<file path="src/rtl/memory_access.sv">
// Memory stage of the in-order RV64 pipeline: data-bus loads/stores, misalignment traps, mem_wb register.
// Optional: define DIFFTEST_MMIO_SKIP_EN to mark loads/stores below MMIO_LIMIT with difftest_skip.
package memory_access_pkg;
  typedef enum logic [3:0] {
    OP_NOP, OP_ALU, OP_LB, OP_LH, OP_LW, OP_LD, OP_LBU, OP_LHU, OP_LWU,
    OP_SB, OP_SH, OP_SW, OP_SD
  } op_t;

  typedef struct packed {
    logic        csr_write;
    logic [11:0] csr_addr;
    logic [63:0] csr_value;
  } csr_t;

  typedef struct packed {
    logic        jump_valid;
    logic [63:0] jump_pc;
  } jump_t;

  typedef struct packed {
    logic       trap_valid;
    logic [3:0] trap_code;
  } trap_t;

  typedef struct packed {
    logic        valid;
    op_t         op;
    logic [31:0] inst;
    logic [63:0] inst_pc;
    logic [63:0] value;        // ALU result / effective address
    logic [63:0] store_data;   // rs2
    logic [4:0]  rd;
    logic        reg_write;
    csr_t        csr;
    jump_t       jump;
    trap_t       trap;
    logic [63:0] inst_counter;
    logic        difftest_skip;
  } ex_mem_t;

  typedef struct packed {
    logic        valid;
    op_t         op;
    logic [31:0] inst;
    logic [63:0] inst_pc;
    logic [63:0] value;
    logic [4:0]  rd;
    logic        reg_write;
    csr_t        csr;
    jump_t       jump;
    trap_t       trap;
    logic [63:0] inst_counter;
    logic        difftest_skip;
  } mem_wb_t;

  typedef struct packed {
    logic        reg_write_enable;
    logic [4:0]  rd;
    logic [63:0] value;
  } reg_writer_t;
endpackage

module memory_access
  import memory_access_pkg::*;
#(
  parameter int          XLEN       = 64,
  parameter logic [63:0] MMIO_LIMIT = 64'h8000_0000
) (
  input  logic             clk,
  input  logic             rst_n,
  input  ex_mem_t          ex_mem_state,
  input  logic             flush,
  output logic             mem_stall,
  output mem_wb_t          mem_wb_state,
  output logic             dreq_valid,
  output logic [XLEN-1:0]  dreq_addr,
  output logic [2:0]       dreq_size,
  output logic [7:0]       dreq_strobe,
  output logic [XLEN-1:0]  dreq_data,
  input  logic             dresp_ok,
  input  logic [XLEN-1:0]  dresp_data,
  output reg_writer_t      forward
);

  typedef enum logic {IDLE, REQ} state_t;

  state_t    state, state_nx;
  ex_mem_t   req_q, req_nx;
  logic      kill_q, kill_nx;
  mem_wb_t   wb_nx;
  logic [XLEN-1:0] raw, load_val;
  logic [3:0]  bytes;
  logic [15:0] mask16, lane16;

  function automatic logic is_load(op_t op);
    return op inside {OP_LB, OP_LH, OP_LW, OP_LD, OP_LBU, OP_LHU, OP_LWU};
  endfunction

  function automatic logic is_store(op_t op);
    return op inside {OP_SB, OP_SH, OP_SW, OP_SD};
  endfunction

  function automatic logic [1:0] size_of(op_t op);
    case (op)
      OP_LH, OP_LHU, OP_SH: return 2'd1;
      OP_LW, OP_LWU, OP_SW: return 2'd2;
      OP_LD, OP_SD:         return 2'd3;
      default:              return 2'd0;
    endcase
  endfunction

  function automatic logic misaligned(op_t op, logic [2:0] a);
    case (size_of(op))
      2'd1:    return a[0];
      2'd2:    return a[1:0] != 2'b00;
      2'd3:    return a != 3'b000;
      default: return 1'b0;
    endcase
  endfunction

  function automatic logic skip_of(ex_mem_t e);
`ifdef DIFFTEST_MMIO_SKIP_EN
    return e.difftest_skip | ((is_load(e.op) | is_store(e.op)) & (e.value < MMIO_LIMIT));
`else
    return e.difftest_skip;
`endif
  endfunction

  function automatic mem_wb_t pass_wb(ex_mem_t e);
    mem_wb_t w;
    w.valid         = e.valid;
    w.op            = e.op;
    w.inst          = e.inst;
    w.inst_pc       = e.inst_pc;
    w.value         = e.value;
    w.rd            = e.rd;
    w.reg_write     = e.reg_write;
    w.csr           = e.csr;
    w.jump          = e.jump;
    w.trap          = e.trap;
    w.inst_counter  = e.inst_counter;
    w.difftest_skip = skip_of(e);
    return w;
  endfunction

  // Bus returns the whole aligned doubleword; shift the addressed byte to bit 0.
  assign raw = dresp_data >> {req_q.value[2:0], 3'b000};

  always_comb begin
    load_val = raw;
    case (req_q.op)
      OP_LB:   load_val = {{(XLEN-8){raw[7]}},   raw[7:0]};
      OP_LH:   load_val = {{(XLEN-16){raw[15]}}, raw[15:0]};
      OP_LW:   load_val = {{(XLEN-32){raw[31]}}, raw[31:0]};
      OP_LBU:  load_val = {{(XLEN-8){1'b0}},     raw[7:0]};
      OP_LHU:  load_val = {{(XLEN-16){1'b0}},    raw[15:0]};
      OP_LWU:  load_val = {{(XLEN-32){1'b0}},    raw[31:0]};
      default: load_val = raw;
    endcase
  end

  always_comb begin
    state_nx  = state;
    req_nx    = req_q;
    kill_nx   = kill_q;
    wb_nx     = '0;
    mem_stall = 1'b0;
    case (state)
      IDLE: begin
        if (ex_mem_state.valid && !flush) begin
          if ((is_load(ex_mem_state.op) || is_store(ex_mem_state.op)) &&
              !misaligned(ex_mem_state.op, ex_mem_state.value[2:0])) begin
            req_nx    = ex_mem_state;
            kill_nx   = 1'b0;
            state_nx  = REQ;
            mem_stall = 1'b1;
          end else begin
            wb_nx = pass_wb(ex_mem_state);
            // Misaligned access traps in place of the bus op and must not write rd.
            if (is_load(ex_mem_state.op) || is_store(ex_mem_state.op)) begin
              wb_nx.trap.trap_valid = 1'b1;
              wb_nx.trap.trap_code  = is_store(ex_mem_state.op) ? 4'd6 : 4'd4;
              wb_nx.reg_write       = 1'b0;
            end
          end
        end
      end
      REQ: begin
        kill_nx   = kill_q | flush;
        mem_stall = !dresp_ok;
        if (dresp_ok) begin
          wb_nx       = pass_wb(req_q);
          wb_nx.valid = !(kill_q || flush);
          if (is_load(req_q.op)) wb_nx.value = load_val;
          state_nx    = IDLE;
          kill_nx     = 1'b0;
        end
      end
      default: state_nx = IDLE;
    endcase
  end

  always_ff @(posedge clk or negedge rst_n) begin
    if (!rst_n) begin
      state        <= IDLE;
      req_q        <= '0;
      kill_q       <= 1'b0;
      mem_wb_state <= '0;
    end else begin
      state        <= state_nx;
      req_q        <= req_nx;
      kill_q       <= kill_nx;
      mem_wb_state <= wb_nx;
    end
  end

  // Request fields come straight from the latched op, so they stay stable for the whole REQ.
  assign bytes  = 4'd1 << size_of(req_q.op);
  assign mask16 = (16'd1 << bytes) - 16'd1;
  assign lane16 = mask16 << req_q.value[2:0];

  assign dreq_valid  = (state == REQ);
  assign dreq_addr   = {req_q.value[XLEN-1:3], 3'b000};
  assign dreq_size   = {1'b0, size_of(req_q.op)};
  assign dreq_strobe = (dreq_valid && is_store(req_q.op)) ? lane16[7:0] : 8'h00;
  assign dreq_data   = req_q.store_data << {req_q.value[2:0], 3'b000};

  assign forward.reg_write_enable = mem_wb_state.valid & mem_wb_state.reg_write;
  assign forward.rd               = mem_wb_state.rd;
  assign forward.value            = mem_wb_state.value;

endmodule

</file>
<file path="config.mk">
export PLATFORM = ihp-sg13g2
export DESIGN_NAME = memory_access
export DESIGN_NICKNAME = d
export VERILOG_FILES = /design/src/rtl/memory_access.sv
export SDC_FILE = /design/constraint.sdc
export NUM_CORES = 1
export LEC_CHECK = 0
export ABC_AREA = 0
export ABC_CLOCK_PERIOD_IN_PS = 2200
export BUFFER_PORTS_ARGS = -buffer_cell sg13g2_buf_1
export CAP_MARGIN = 10
export CORE_ASPECT_RATIO = 0.75
export CORE_MARGIN = 24
export CORE_UTILIZATION = 40
export DETAILED_ROUTE_END_ITERATION = 7
export HOLD_SLACK_MARGIN = 0.08
export PLACE_DENSITY_LB_ADDON = 0.12
export SETUP_SLACK_MARGIN = 0.15
export SYNTH_ARGS = -nofsm -noshare
export SYNTH_HDL_FRONTEND = slang
export SYNTH_SLANG_ARGS = --single-unit
</file>
<file path="constraint.sdc">
create_clock -name clk -period 2.2 [get_ports clk]
set_input_delay 0.66 -clock clk [delete_from_list [all_inputs] [get_ports clk]]
set_output_delay 0.66 -clock clk [all_outputs]
set_load 0.05 [all_outputs]
</file>
-- Word-level counts from Yosys, hierarchy flattened
Memory sizes are Yosys's and may differ from the RTL's.
Index checks and enable logic that the tools add are counted.
- register bits after elaboration: 831
- memory bits (read-only): 96
- output and inout bits: 594
- word-level logic and storage cells: 114
- memories: 3
- memory list (name ; words ; width ; rd ports ; clocked after Yosys merged registers in ; write ports ; RTL line ; source):
    (no name shown) ; 16 ; 2 ; 1 ; 0 ; 0 ; 104 ; case (op)
    (no name shown) ; 16 ; 2 ; 1 ; 0 ; 0 ; 104 ;
    (no name shown) ; 16 ; 2 ; 1 ; 0 ; 0 ; 104 ;
- $add $sub $neg: 1
- equality and inequality tests: 27
- shift-type cells: 5
- muxes and demuxes: 24
- bitwise gates (word level): 3
- reductions and logical operators: 17
- operators by type and width (operator ; count):
    two-way mux 383 bit ; 3
    one-hot mux 383 bit (2 select lines) ; 1
    one-hot mux 64 bit (6 select lines) ; 1
    two-way mux 64 bit ; 1
    << shifter 64 x 6 -> 64 bit ; 1
    >> shifter 64 x 6 -> 64 bit ; 1
    == test 4 bit, second input constant ; 10
    == test 4 x 3 -> 1 bit, second input constant ; 8
    == test 4 x 2 -> 1 bit, second input constant ; 4
    << shifter 1 x 4 -> 16 bit, first input constant ; 1
    << shifter 16 x 3 -> 8 bit ; 1
    subtractor 16 x 1 -> 16 bit, second input constant ; 1
    nonzero test 7 bit ; 2
    two-way mux 1 bit ; 9
    two-way mux 8 bit ; 1
    nonzero test 4 bit ; 2
    two-way mux 2 bit ; 3
    one-hot mux 1 bit (2 select lines) ; 3
    two-way mux 5 bit ; 1
    == test 2 bit, second input constant ; 2
    zero test 1 bit ; 4
    inequality test 2 bit, second input constant ; 2
    << shifter 1 x 2 -> 4 bit, first input constant ; 1
    logical AND 1 bit ; 3
    10 further kinds ; 11

-- Longest topological paths before layout
Gate-level depths: netlist of the first run.
- depth in word-level cells: 13
- depth in mapped cells: 11
- gate-level depth less buffers: 6

-- Least setup slack after synthesis of the first run
Ideal clock, no wire load.
- path kind: input-to-output
- start: input port ex_mem_state[444] (netlist name)
- end: output port mem_stall
- arrival: 1.758 ns
- setup slack: -0.218 ns
- stages: 10
- buffers on the path: 4
- cells stage by stage: buf_8 -> a21o_1 -> a221oi_1 -> nor3_1 -> o21ai_1 -> or2_2 -> buf_16 -> buf_16 -> buf_16 -> o21ai_1
- word-level cells in the longest chain between the ends: 12
- elaborated cells between the ends (all ways): 28
- those cells by class: eq/ne (14); mux (8); reduce/logical (5); memory (1)
- RTL lines (what ; RTL line ; source):
    start, declared ; 71 ; input ex_mem_t ex_mem_state,
    memory read (16 x 2 bit) ; -- ;
    two-way mux 2 bit ; 170 ; if (ex_mem_state.valid && !flush) begin
    two-way mux 2 bit ; 168 ; case (state)
    == test 2 bit / == test 2 x 1 -> 1 bit (equally long branches) ; 113 ; case (size_of(op))
    one-hot mux 1 bit (3 select lines) ; 113 ;
    two-way mux 1 bit ; 170 ;
    two-way mux 1 bit ; 168 ;
    zero test 1 bit ; 172 ; !misaligned(ex_mem_state.op, ex_mem_state.value[2:0])) begin
    logical AND 1 bit (*) ; 171 ; if ((is_load(ex_mem_state.op) || is_store(ex_mem_state.op)) &&
    two-way mux 1 bit (*) ; 171 ;
    two-way mux 1 bit (*) ; 170 ;
    one-hot mux 1 bit (2 select lines) (*) ; 168 ;
    end, declared ; 73 ; output logic mem_stall,
Mark *: on every way between the ends. The rest lies on a longest branch, timed or not. The select of a mux whose other input is x is not followed.

==> flow_metrics.py, run 1 <==
metrics = {
    "drt": {
        "post_drt_wl_per_cell_um": 41.8,
        "ant_nets": 0,
        "dr_total_vias": 29241,
        "drtIter0Drc": 1658,
        "drt_wl_total_um": 204000,
        "drt_pass1_iterations": 5,
        "drc": 0,
        "viasPerCell": 5.99,
    },
    "sta": {
        "fmax_ghz": 0.431,
        "hold_ws_ps": 277,
        "relSlewSlack_pct": 80.7,
        "setup_viol_count_final": 191,
        "rsz0062_at_grt": "yes",
        "worstMarginPinSlew_ps": 484,
        "clock_skew_ps": 48.4,
        "setup_tns_ps": -7330,
        "period_share_pct": 105,
        "fin_crit_ps": 2320,
        "hold_violations": 0,
        "drv_fanout": 1,
        "fin_ws_ps": -120,
        "drv_slew": 0,
    },
    "setup_path": {
        "r2r-end": "forward[51]",
        "worstSetupEndpointType": "flop",
        "slowest_stage": "o21ai_1",
        "r2r_setup_slack_ps": 160,
        "crit_required_ps": 2410,
        "arrival_ps": 2530,
        "crit_type": "in -> reg",
        "worstSetupStartpointType": "input pin",
        "reg2regPathDepth": 14,
        "critPathMostFrequentCell": "buf_1",
        "cp_max_fo": 7,
        "cp_cell_sequence": "buf_4, inv_1, nor4_2, a21oi_1, o21ai_1, buf_1, buf_1, buf_1, buf_1, buf_1, buf_1, buf_1, buf_1, buf_1, buf_2, nand2b_2, buf_8, buf_8, buf_16, buf_16, buf_8, o21ai_1",
        "r2r_start": "req_q[282]",
        "slowest_delay_ps": 160,
        "path_buf_inv": 17,
        "crit_family": "buffers and inverters",
    },
    "final_layout": {
        "layout-area-overhead-vs-synth_pct": 28.4,
        "fin_util_pct": 51.7,
        "nets": 5386,
        "nFillCells": 9375,
        "layout-drive-gt1-share_pct": 11.7,
    },
    "global_routing": {
        "antenna_found_initial": 6,
        "grt_usage_pct": 11.7,
        "grt_pass1_wl_um": 278000,
        "grt_max_degree": 17,
        "grt_pass1_vias": 31845,
        "overflow": 0,
    },
    "placement": {
        "gp_congestion": 0.636,
        "io_buffers": 1104,
        "hpwl_um": 171000,
    },
    "logic_synthesis": {
        "netlist_instances": 3331,
        "netlist_area_um2": 69800,
        "yosys.area.top_type": "dfrbpq_1",
        "ys_ff_latch": 831,
        "synthTopCellsByArea": "dfrbpq_1 58%, mux2_1 14%, o21ai_1 5.7%",
        "synth_top_cell_area_share_pct": 58.4,
        "yosysSeqAreaShare_pct": 58.4,
        "avgSynthCellArea_um2": 20.9,
        "yosysUniqueCellTypes": 34,
        "yosys_warnings": 1,
    },
    "clock_tree": {
        "cts_tree": "done",
        "clock_path_buffers": 3,
        "clock_latency_ps": 390,
        "htreeDepth": 4,
        "cts_root_buf": "buf_16",
        "clk_pin_slew_ps": 20,
        "cts_made_buffers": 121,
        "cts.sinks": 831,
    },
    "power": {
        "p_comb_share_pct": 25.6,
        "peakVddDrop_mv": 14.4,
        "clkPwrFrac_pct": 24.9,
        "p_switching_uw": 13300,
        "power_uw": 52300,
        "sw_frac_of_total_pct": 25.4,
        "cellLeakagePower_uw": 5.95,
        "seqPwrFrac_pct": 49.5,
        "power-per-cell-area_nw_per_um2": 584,
        "p_int_uw": 39000,
    },
    "flow_run": {
        "drv_cap": 0,
    },
    "floorplanning": {
        "io_pins": 1109,
        "die_w_um": 530,
        "start_util_pct": 40.3,
        "dieArea_um2": 217000,
        "num_tap_cells": 0,
        "coreArea_um2": 173000,
        "die_y_um": 410,
        "fp-row-count": 95,
    },
    "outcome": {
        "status": "finished with violations",
        "violations": "max-fanout violations, negative setup slack",
    },
    "worst_hold_path": {
        "hold_class": "reg -> reg",
        "min_to": "mem_wb_state[182]",
        "hold_path_depth": 2,
        "holdCritStartpoint": "req_q[182]",
    },
}
[layout by cell type, fill, tap and decap left out, types with 35 or more instances in the layout]
cell type / count
buf_1: 1428
dfrbpq_1: 824
mux2_1: 532
o21ai_1: 438
nand2_1: 393
inv_1: 338
buf_16: 212
buf_8: 163
buf_2: 92
a21oi_1: 79
a21o_1: 65
a22oi_1: 48
and2_1: 36
mux4_1: 35
[cells by family (layout without fill, tap and decap cells)]
| family | Yosys count | after routing | share of synthesized area, % |
|---|---|---|---|
| multiplexers | 575 | 575 | 16.0 |
| flip-flops | 831 | 831 | 58.4 |
| AND/OR/NAND/NOR | 559 | 559 | 6.16 |
| AO/OA/AOI/OAI | 648 | 648 | 8.92 |
| buffers and inverters | 717 | 2261 | 10.6 |
| other | 1 | 5 | 0.0104 |
[through the flow]
| stage | cells | setup WS [ps] | instance area (µm²) |
|---|---|---|---|
| floorplan | 3334 | -218 | 69900 |
| global placement | 4636 | -212 | 78800 |
| detailed placement | 4638 | -214 | 78800 |
| CTS | 4824 | -124 | 86400 |
| global route | 4879 | -228 | 89600 |
| finish | 4879 | -120 | 89600 |
[cells in the mapped netlist]
library cell  number
nand3_1            7
and3_1             1
buf_2             41
nor3_1            15
tielo              1
dfrbpq_1         831
buf_8             18
nand2b_1          13
a21oi_1           93
o21ai_1          438
a21o_1            65
a22oi_1           48
nor4_1             2
or2_2              1
or2_1             20
mux4_1            35
and2_1            37
nor2_1            47
a221oi_1           4
mux2_1           539
nand2_1          398
nor2b_1           12
mux2_2             1
buf_16            56
or3_1              1
buf_4             41
nor3_2             1
nand3b_1           1
nor2b_2            1
buf_1            214
or4_1              1
and3_2             1
inv_1            344
inv_2              3
[worst min-delay path, cell delays in order (launching register included)]
cell      delay [ps]
dfrbpq_1         170
nand2_1           40
o21ai_1           40
[sequential cells by signal, summed over array words and instances (netlist names)]
signal and count:
req_q 385, mem_wb_state 314, forward 69, dreq_addr 61, dreq_valid 1, kill_q 1
[power by group through the flow]
stage	logic [µW]	registers, µW	clock network, µW
floorplan	7350	26500	0
global placement	11900	26100	0
detailed placement	12000	26000	0
CTS	12900	25900	13100
global route	14100	26100	13600
finish	13400	25900	13000
[worst max-delay path by stage]
stage / from / to / depth (start not counted)
after floorplan: ex_mem_state[444] / mem_stall / 10
after global placement: ex_mem_state[445] / req_q[41] / 12
after detailed placement: ex_mem_state[445] / req_q[198] / 12
after CTS: ex_mem_state[443] / mem_stall / 9
after global routing: ex_mem_state[445] / mem_stall / 10
final: ex_mem_state[445] / mem_wb_state[131] / 22
[what timing repair did]
action	CTS	global route
hold buffers	0	0
pin swaps	48	99
setup endpoints to repair	75	426
resized for setup	195	240
setup buffers	56	54
[routing by layer]
metal	routed length [µm]	GRT usage, %	part of all wire (%)
Metal2	95400	24.7	47
Metal3	105000	21.9	51
Metal4	3550	0.159	1.7
Metal5	97	0	0.048
[final cells by class]
| cell class | count | area [µm²] | share of cell area, % |
|---|---|---|---|
| inverter | 347 | 1910 | 2.14 |
| clock buffer | 129 | 5850 | 6.53 |
| tie | 4 | 29.0 | 0.0324 |
| multi-input combinational | 1782 | 22000 | 24.5 |
| sequential | 831 | 40700 | 45.5 |
| antenna | 1 | 5.44 | 0.00608 |
| timing repair buffer | 1784 | 19100 | 21.3 |
| clock inverter | 1 | 5.44 | 0.00608 |
No activity file was read; power rests on OpenSTA's default activity.
==> inputs of run 2 (changes only) <==
--- a/config.mk
+++ b/config.mk
@@ -14,7 +14,7 @@
 export CORE_UTILIZATION = 40
 export DETAILED_ROUTE_END_ITERATION = 7
 export HOLD_SLACK_MARGIN = 0.08
-export PLACE_DENSITY_LB_ADDON = 0.12
+export PLACE_DENSITY = 0.69
 export SETUP_SLACK_MARGIN = 0.15
 export SYNTH_ARGS = -nofsm -noshare
 export SYNTH_HDL_FRONTEND = slang
==> flow_metrics.py, run 2 (synthesized netlist as in run 1, its figures left out) <==
metrics = {
    "drt": {
        "post_drt_wl_per_cell_um": 41.9,
        "drt_wl_total_um": 205000,
        "viasPerCell": 6.10,
        "ant_nets": 0,
        "drt_pass1_iterations": 5,
        "dr_total_vias": 29794,
        "drtIter0Drc": 1892,
        "drc": 0,
    },
    "floorplanning": {
        "start_util_pct": 40.3,
        "coreArea_um2": 173000,
        "die_w_um": 530,
        "die_y_um": 410,
        "num_tap_cells": 0,
        "io_pins": 1109,
        "dieArea_um2": 217000,
        "fp-row-count": 95,
    },
    "final_layout": {
        "layout-area-overhead-vs-synth_pct": 24.9,
        "insertedDiodeCount": 0,
        "mostFrequentLayoutCells": "1468 x buf_1, 823 x dfrbpq_1, 533 x mux2_1",
        "final_common_cell": "buf_1",
        "fin_cells": 4881,
        "fin_util_pct": 50.4,
        "largest_reg_flops": 385,
        "regMostFlops": "req_q",
        "layout-drive-gt1-share_pct": 11.2,
        "nets": 5389,
    },
    "global_routing": {
        "overflow": 0,
        "grt_max_degree": 17,
        "grt_usage_pct": 11.6,
        "grt_pass1_vias": 31558,
        "antenna_found_initial": 5,
        "grt_pass1_wl_um": 279000,
    },
    "power": {
        "cellLeakagePower_uw": 6.10,
        "peakVddDrop_mv": 9.62,
        "seqPwrFrac_pct": 49.5,
        "sw_frac_of_total_pct": 25.7,
        "clkPwrFrac_pct": 24.8,
        "power-per-cell-area_nw_per_um2": 601,
        "p_int_uw": 38900,
        "p_switching_uw": 13500,
        "p_comb_share_pct": 25.7,
    },
    "sta": {
        "drv_slew": 0,
        "fin_ws_ps": -260,
        "drv_fanout": 1,
        "fin_crit_ps": 2460,
        "hold_violations": 0,
        "clock_skew_ps": 56.4,
        "relSlewSlack_pct": 79.2,
        "hold_ws_ps": 275,
        "period_share_pct": 112,
        "rsz0062_at_grt": "yes",
        "setup_viol_count_final": 18,
        "worstMarginPinSlew_ps": 521,
        "fmax_ghz": 0.406,
    },
    "setup_path": {
        "cp_max_fo": 4,
        "worstSetupEndpointType": "flop",
        "arrival_ps": 2680,
        "crit_required_ps": 2420,
        "crit_type": "in -> reg",
        "worstSetupStartpointType": "input pin",
    },
    "clock_tree": {
        "clock_latency_ps": 390,
        "cts_hold_buf": 0,
        "cts_made_buffers": 121,
        "cts.sinks": 831,
        "cts_tree": "done",
        "clk_pin_slew_ps": 30,
        "clock_path_buffers": 3,
        "htreeDepth": 4,
        "cts_root_buf": "buf_16",
    },
    "placement": {
        "gp_congestion": 0.666,
        "hpwl_um": 171000,
        "io_buffers": 1104,
        "dp.cells": 4637,
        "place_ws_ps": -291,
    },
    "outcome": {
        "violations": "max-fanout violations, negative setup slack",
        "status": "finished with violations",
    },
    "worst_hold_path": {
        "hold_class": "reg -> reg",
    },
    "flow_run": {
        "drv_cap": 0,
    },
}
==> run 2: timing repair <==
| item | 4_1_cts | 5_1_grt |
|---|---|---|
| setup endpoints to repair | 79 | 105 |
| setup buffers | 73 | 41 |
| pin swaps | 28 | 43 |
| gates cloned | 0 | 0 |
| resized for setup | 138 | 99 |
==> run 2: final timing paths <==
path,cells past startpoint,endpoint,slack (ps),startpoint
setup / recovery,27,dreq_valid,-260,ex_mem_state[442]
hold / removal,2,mem_wb_state[45],270,req_q[45]
setup reg to reg,23,forward[52],-20,req_q[442]
hold reg to reg,2,mem_wb_state[45],270,req_q[45]
max in group asynchronous,6,mem_wb_state[27],870,rst_n
min in group asynchronous,2,req_q[371],640,rst_n
==> run 2: power by group through the flow <==
stage                     clock (µW)  sequential, µW  combinational (µW)
final                          13000           25900               13500
after global routing           13600           26200               14100
after CTS                      13000           25900               12800
after detailed placement           0           26000               12100
after global placement             0           26000               11900
after floorplan                    0           26500                7350
==> run 2: stage by stage <==
stage | power (µW) | area [µm²] | TNS, ps
final | 52400 | 87100 | -569
after floorplan | 33800 | 69900 | -218
after global routing | 53800 | 87100 | -1500
after detailed placement | 38100 | 78900 | -22540
after global placement | 37900 | 78800 | -29110
after CTS | 51700 | 86200 | -157
==> run 2: cell type report <==
type                       instances  area [µm²]
tie                                4        29.0
clock buffer                     129        5850
clock inverter                     1        5.44
inverter                         347        1930
fill                            9265       85900
sequential                       831       40700
multi-input combinational       1782       22000
timing repair buffer            1787       16600
==> run 2: critical path: stages <==
cell and delay (ps):
buf_16 60, buf_8 70, o21ai_1 90, a221oi_1 60
nor3_1 110, o21ai_1 110, or2_2 150, o21ai_1 60
buf_1 100, buf_1 70, buf_1 60, buf_1 60
buf_1 80, buf_1 90, buf_1 70, buf_1 70
buf_1 60, buf_1 60, buf_1 60, buf_1 60
buf_1 60, buf_1 60, buf_1 60, buf_2 70
buf_2 70, buf_2 70, buf_1 60
==> run 2: layer usage <==
layer	global-route usage (%)	wire, µm
Metal2	24.7	94100
Metal3	21.6	104000
Metal4	0.321	5790
Metal5	0.0854	586
==> inputs of run 3 (changes only) <==
--- a/config.mk
+++ b/config.mk
@@ -5,7 +5,7 @@
 export SDC_FILE = /design/constraint.sdc
 export NUM_CORES = 1
 export LEC_CHECK = 0
-export ABC_AREA = 0
+export ABC_AREA = 1
 export ABC_CLOCK_PERIOD_IN_PS = 2200
 export BUFFER_PORTS_ARGS = -buffer_cell sg13g2_buf_1
 export CAP_MARGIN = 10
@@ -14,7 +14,7 @@
 export CORE_UTILIZATION = 40
 export DETAILED_ROUTE_END_ITERATION = 7
 export HOLD_SLACK_MARGIN = 0.08
-export PLACE_DENSITY = 0.69
+export PLACE_DENSITY = 0.67
 export SETUP_SLACK_MARGIN = 0.15
 export SYNTH_ARGS = -nofsm -noshare
 export SYNTH_HDL_FRONTEND = slang
==> flow_metrics.py, run 3 <==
metrics = {
    "logic_synthesis": {
        "synthTopCellsByArea": "dfrbpq_1 51%, nand2_2 11%, nand2_1 9.5%",
        "netlist_top_cells_count": "1052 x nand2_1, 831 x dfrbpq_1, 812 x nand2_2",
        "avgSynthCellArea_um2": 16.6,
        "ys_ff_latch": 831,
        "synth_top_cell_area_share_pct": 50.8,
        "yosys_warnings": 1,
        "netlist_instances": 4814,
        "yosys.area.top_type": "dfrbpq_1",
        "synth_ff_type": "dfrbpq_1",
        "netlist_area_um2": 80100,
        "post-synth-top-count-cell": "nand2_1",
        "yosysSeqAreaShare_pct": 50.8,
        "yosysUniqueCellTypes": 32,
    },
    "sta": {
        "clock_skew_ps": 51.7,
        "fmax_ghz": 0.445,
        "period_share_pct": 102,
        "drv_slew": 0,
        "setup_tns_ps": -46.8,
        "setup_viol_count_final": 1,
        "drv_fanout": 1,
        "fin_crit_ps": 2250,
        "hold_violations": 0,
        "relSlewSlack_pct": 85.0,
        "worstMarginPinSlew_ps": 377,
        "fin_ws_ps": -46.8,
        "rsz0062_at_grt": "yes",
    },
    "power": {
        "peakVddDrop_mv": 25.8,
        "cellLeakagePower_uw": 6.92,
        "power_uw": 54100,
        "power-per-cell-area_nw_per_um2": 552,
    },
    "placement": {
        "io_buffers": 1104,
        "place_area_um2": 89000,
        "hpwl_um": 201000,
        "gp_congestion": 0.630,
    },
    "setup_path": {
        "crit_type": "reg -> out",
        "r2r_setup_slack_ps": 80,
        "worstSetupStartpointType": "flop",
        "cp_cell_sequence": "buf_8, nand2_2, nor2_1, nor2_1, o21ai_1, buf_4, buf_8, nor2_2, inv_2, nand3_1, a21oi_2, buf_8",
        "slowest_stage": "dfrbpq_2",
        "cp_max_fo": 5,
        "crit_required_ps": 1540,
        "slowest_delay_ps": 200,
        "worstSetupEndpointType": "output pin",
        "path_buf_inv": 5,
        "critPathMostFrequentCell": "buf_8",
        "arrival_ps": 1590,
        "crit_family": "buffers and inverters",
    },
    "clock_tree": {
        "clock_path_buffers": 3,
        "cts_hold_buf": 0,
        "cts_tree": "done",
        "htreeDepth": 4,
        "cts_made_buffers": 121,
        "clock_latency_ps": 400,
        "clk_pin_slew_ps": 30,
        "cts_root_buf": "buf_16",
        "cts.sinks": 831,
    },
    "final_layout": {
        "nFillCells": 11174,
        "insertedDiodeCount": 0,
        "layout-drive-gt1-share_pct": 22.9,
        "seqCellArea_um2": 40700,
        "nets": 7008,
        "multiInputGateArea_um2": 31100,
        "regMostFlops": "req_q",
        "final_common_cell": "buf_1",
        "largest_reg_flops": 385,
        "mostFrequentLayoutCells": "1780 x buf_1, 964 x nand2_1, 900 x nand2_2",
        "layout-area-overhead-vs-synth_pct": 22.3,
        "fin_area_um2": 97900,
    },
    "global_routing": {
        "grt_max_degree": 17,
        "grt_pass1_wl_um": 339000,
        "grt_pass1_vias": 41091,
        "overflow": 0,
        "antenna_found_initial": 2,
        "grt_usage_pct": 12.2,
    },
    "drt": {
        "drt_pass1_iterations": 5,
        "drtIter0Drc": 3242,
        "dr_total_vias": 40771,
        "wl_metal2_um": 114000,
        "drc": 0,
        "wl_metal4_um": 12600,
        "route.metal3.wl_um": 114000,
        "post_drt_wl_per_cell_um": 37.2,
        "ant_nets": 0,
        "drt_wl_total_um": 242000,
        "viasPerCell": 6.27,
    },
    "floorplanning": {
        "fp-row-count": 101,
        "start_util_pct": 40.6,
        "io_pins": 1109,
        "die_y_um": 435,
        "num_tap_cells": 0,
        "die_w_um": 565,
        "coreArea_um2": 197000,
        "dieArea_um2": 246000,
    },
    "worst_hold_path": {
        "hold_class": "reg -> reg",
    },
    "outcome": {
        "status": "finished with violations",
        "violations": "max-fanout violations, negative setup slack",
    },
    "flow_run": {
        "drv_cap": 0,
    },
}
run 3: changes by cell type after synthesis, sizes merged, moves of 228 or more:
cell   before   now
nand2     398  1864
mux2      540    22
nand3       7   510
nand4       0   450
o21ai     438    61
inv       347   119
run 3: kinds of logic (layout without fill, tap and decap cells):
logic type / after synthesis / count (layout) / share of synthesized area (%)
simple gates: 3051 / 3051 / 34.8
flops: 831 / 831 / 50.8
buf+inv: 687 / 2370 / 11.1
compound gates: 222 / 222 / 2.73
mux: 22 / 22 / 0.499
other cells: 1 / 4 / 0.00906
run 3: power by group:
group / internal, µW / switching (µW)
sequential: 24500 / 1550
combinational: 5870 / 9160
clock: 8500 / 4570
total: 38800 / 15300
run 3: per-stage QoR:
step	hold WS [ps]	worst slack [ps]	utilization, %	instances
CTS	172	-132	48.9	6434
finish	286	-46.8	49.7	6500
floorplan	264	-79.6	-	4817
detailed placement	279	-363	45.1	6245
global placement	275	-106	45.1	6239
global route	195	-364	49.7	6500
run 3: layout make-up:
cell class,instances,share of cell area (%)
Timing Repair Buffer,2121,19.9
Tie cell,4,0.0296
Sequential cell,831,41.6
Clock inverter,1,0.00556
Clock buffer,129,5.97
Inverter,119,0.735
Multi-Input combinational cell,3295,31.8
run 3: metal layers:
layer / GRT usage [%] / up-vias / part of all wire, %
Metal1: - / 19864 / -
Metal2: 27.4 / 19340 / 47
Metal3: 21.0 / 1504 / 47
Metal4: 0.720 / 63 / 5.2
Metal5: 0.130 / - / 0.41
run 3: final timing paths:
check | startpoint | end | depth (start not counted)
max in group asynchronous | rst_n | mem_wb_state[178] | 6
worst min-delay path | req_q[157] | req_q[157] | 2
min in group asynchronous | rst_n | forward[66] | 3
worst max register to register | req_q[445] | forward[28] | 25
worst max-delay path | req_q[444] | dreq_strobe[4] | 12
worst min register to register | req_q[157] | req_q[157] | 2
run 3: worst reg2reg max path, stage by stage, from the launching register on:
cell	delay, ps
dfrbpq_2	210
inv_4	50
nor2_2	70
buf_2	90
buf_1	60
buf_1	70
buf_1	70
buf_1	60
buf_2	70
buf_2	70
buf_1	60
buf_1	60
buf_1	60
buf_1	70
nand2_2	50
nand2_2	70
nand2_2	60
nor2_2	60
nand2_2	60
nand2_2	90
buf_8	100
buf_16	80
buf_16	80
nand3_1	120
nand2_1	90
nand2_1	60
run 3: repair_timing:
| item | in CTS | in global routing |
|---|---|---|
| setup buffers | 59 | 66 |
| endpoints found under the hold margin | 0 | 0 |
| setup endpoints to repair | 87 | 135 |
| pin swaps | 59 | 71 |
| gates resized for setup | 206 | 171 |
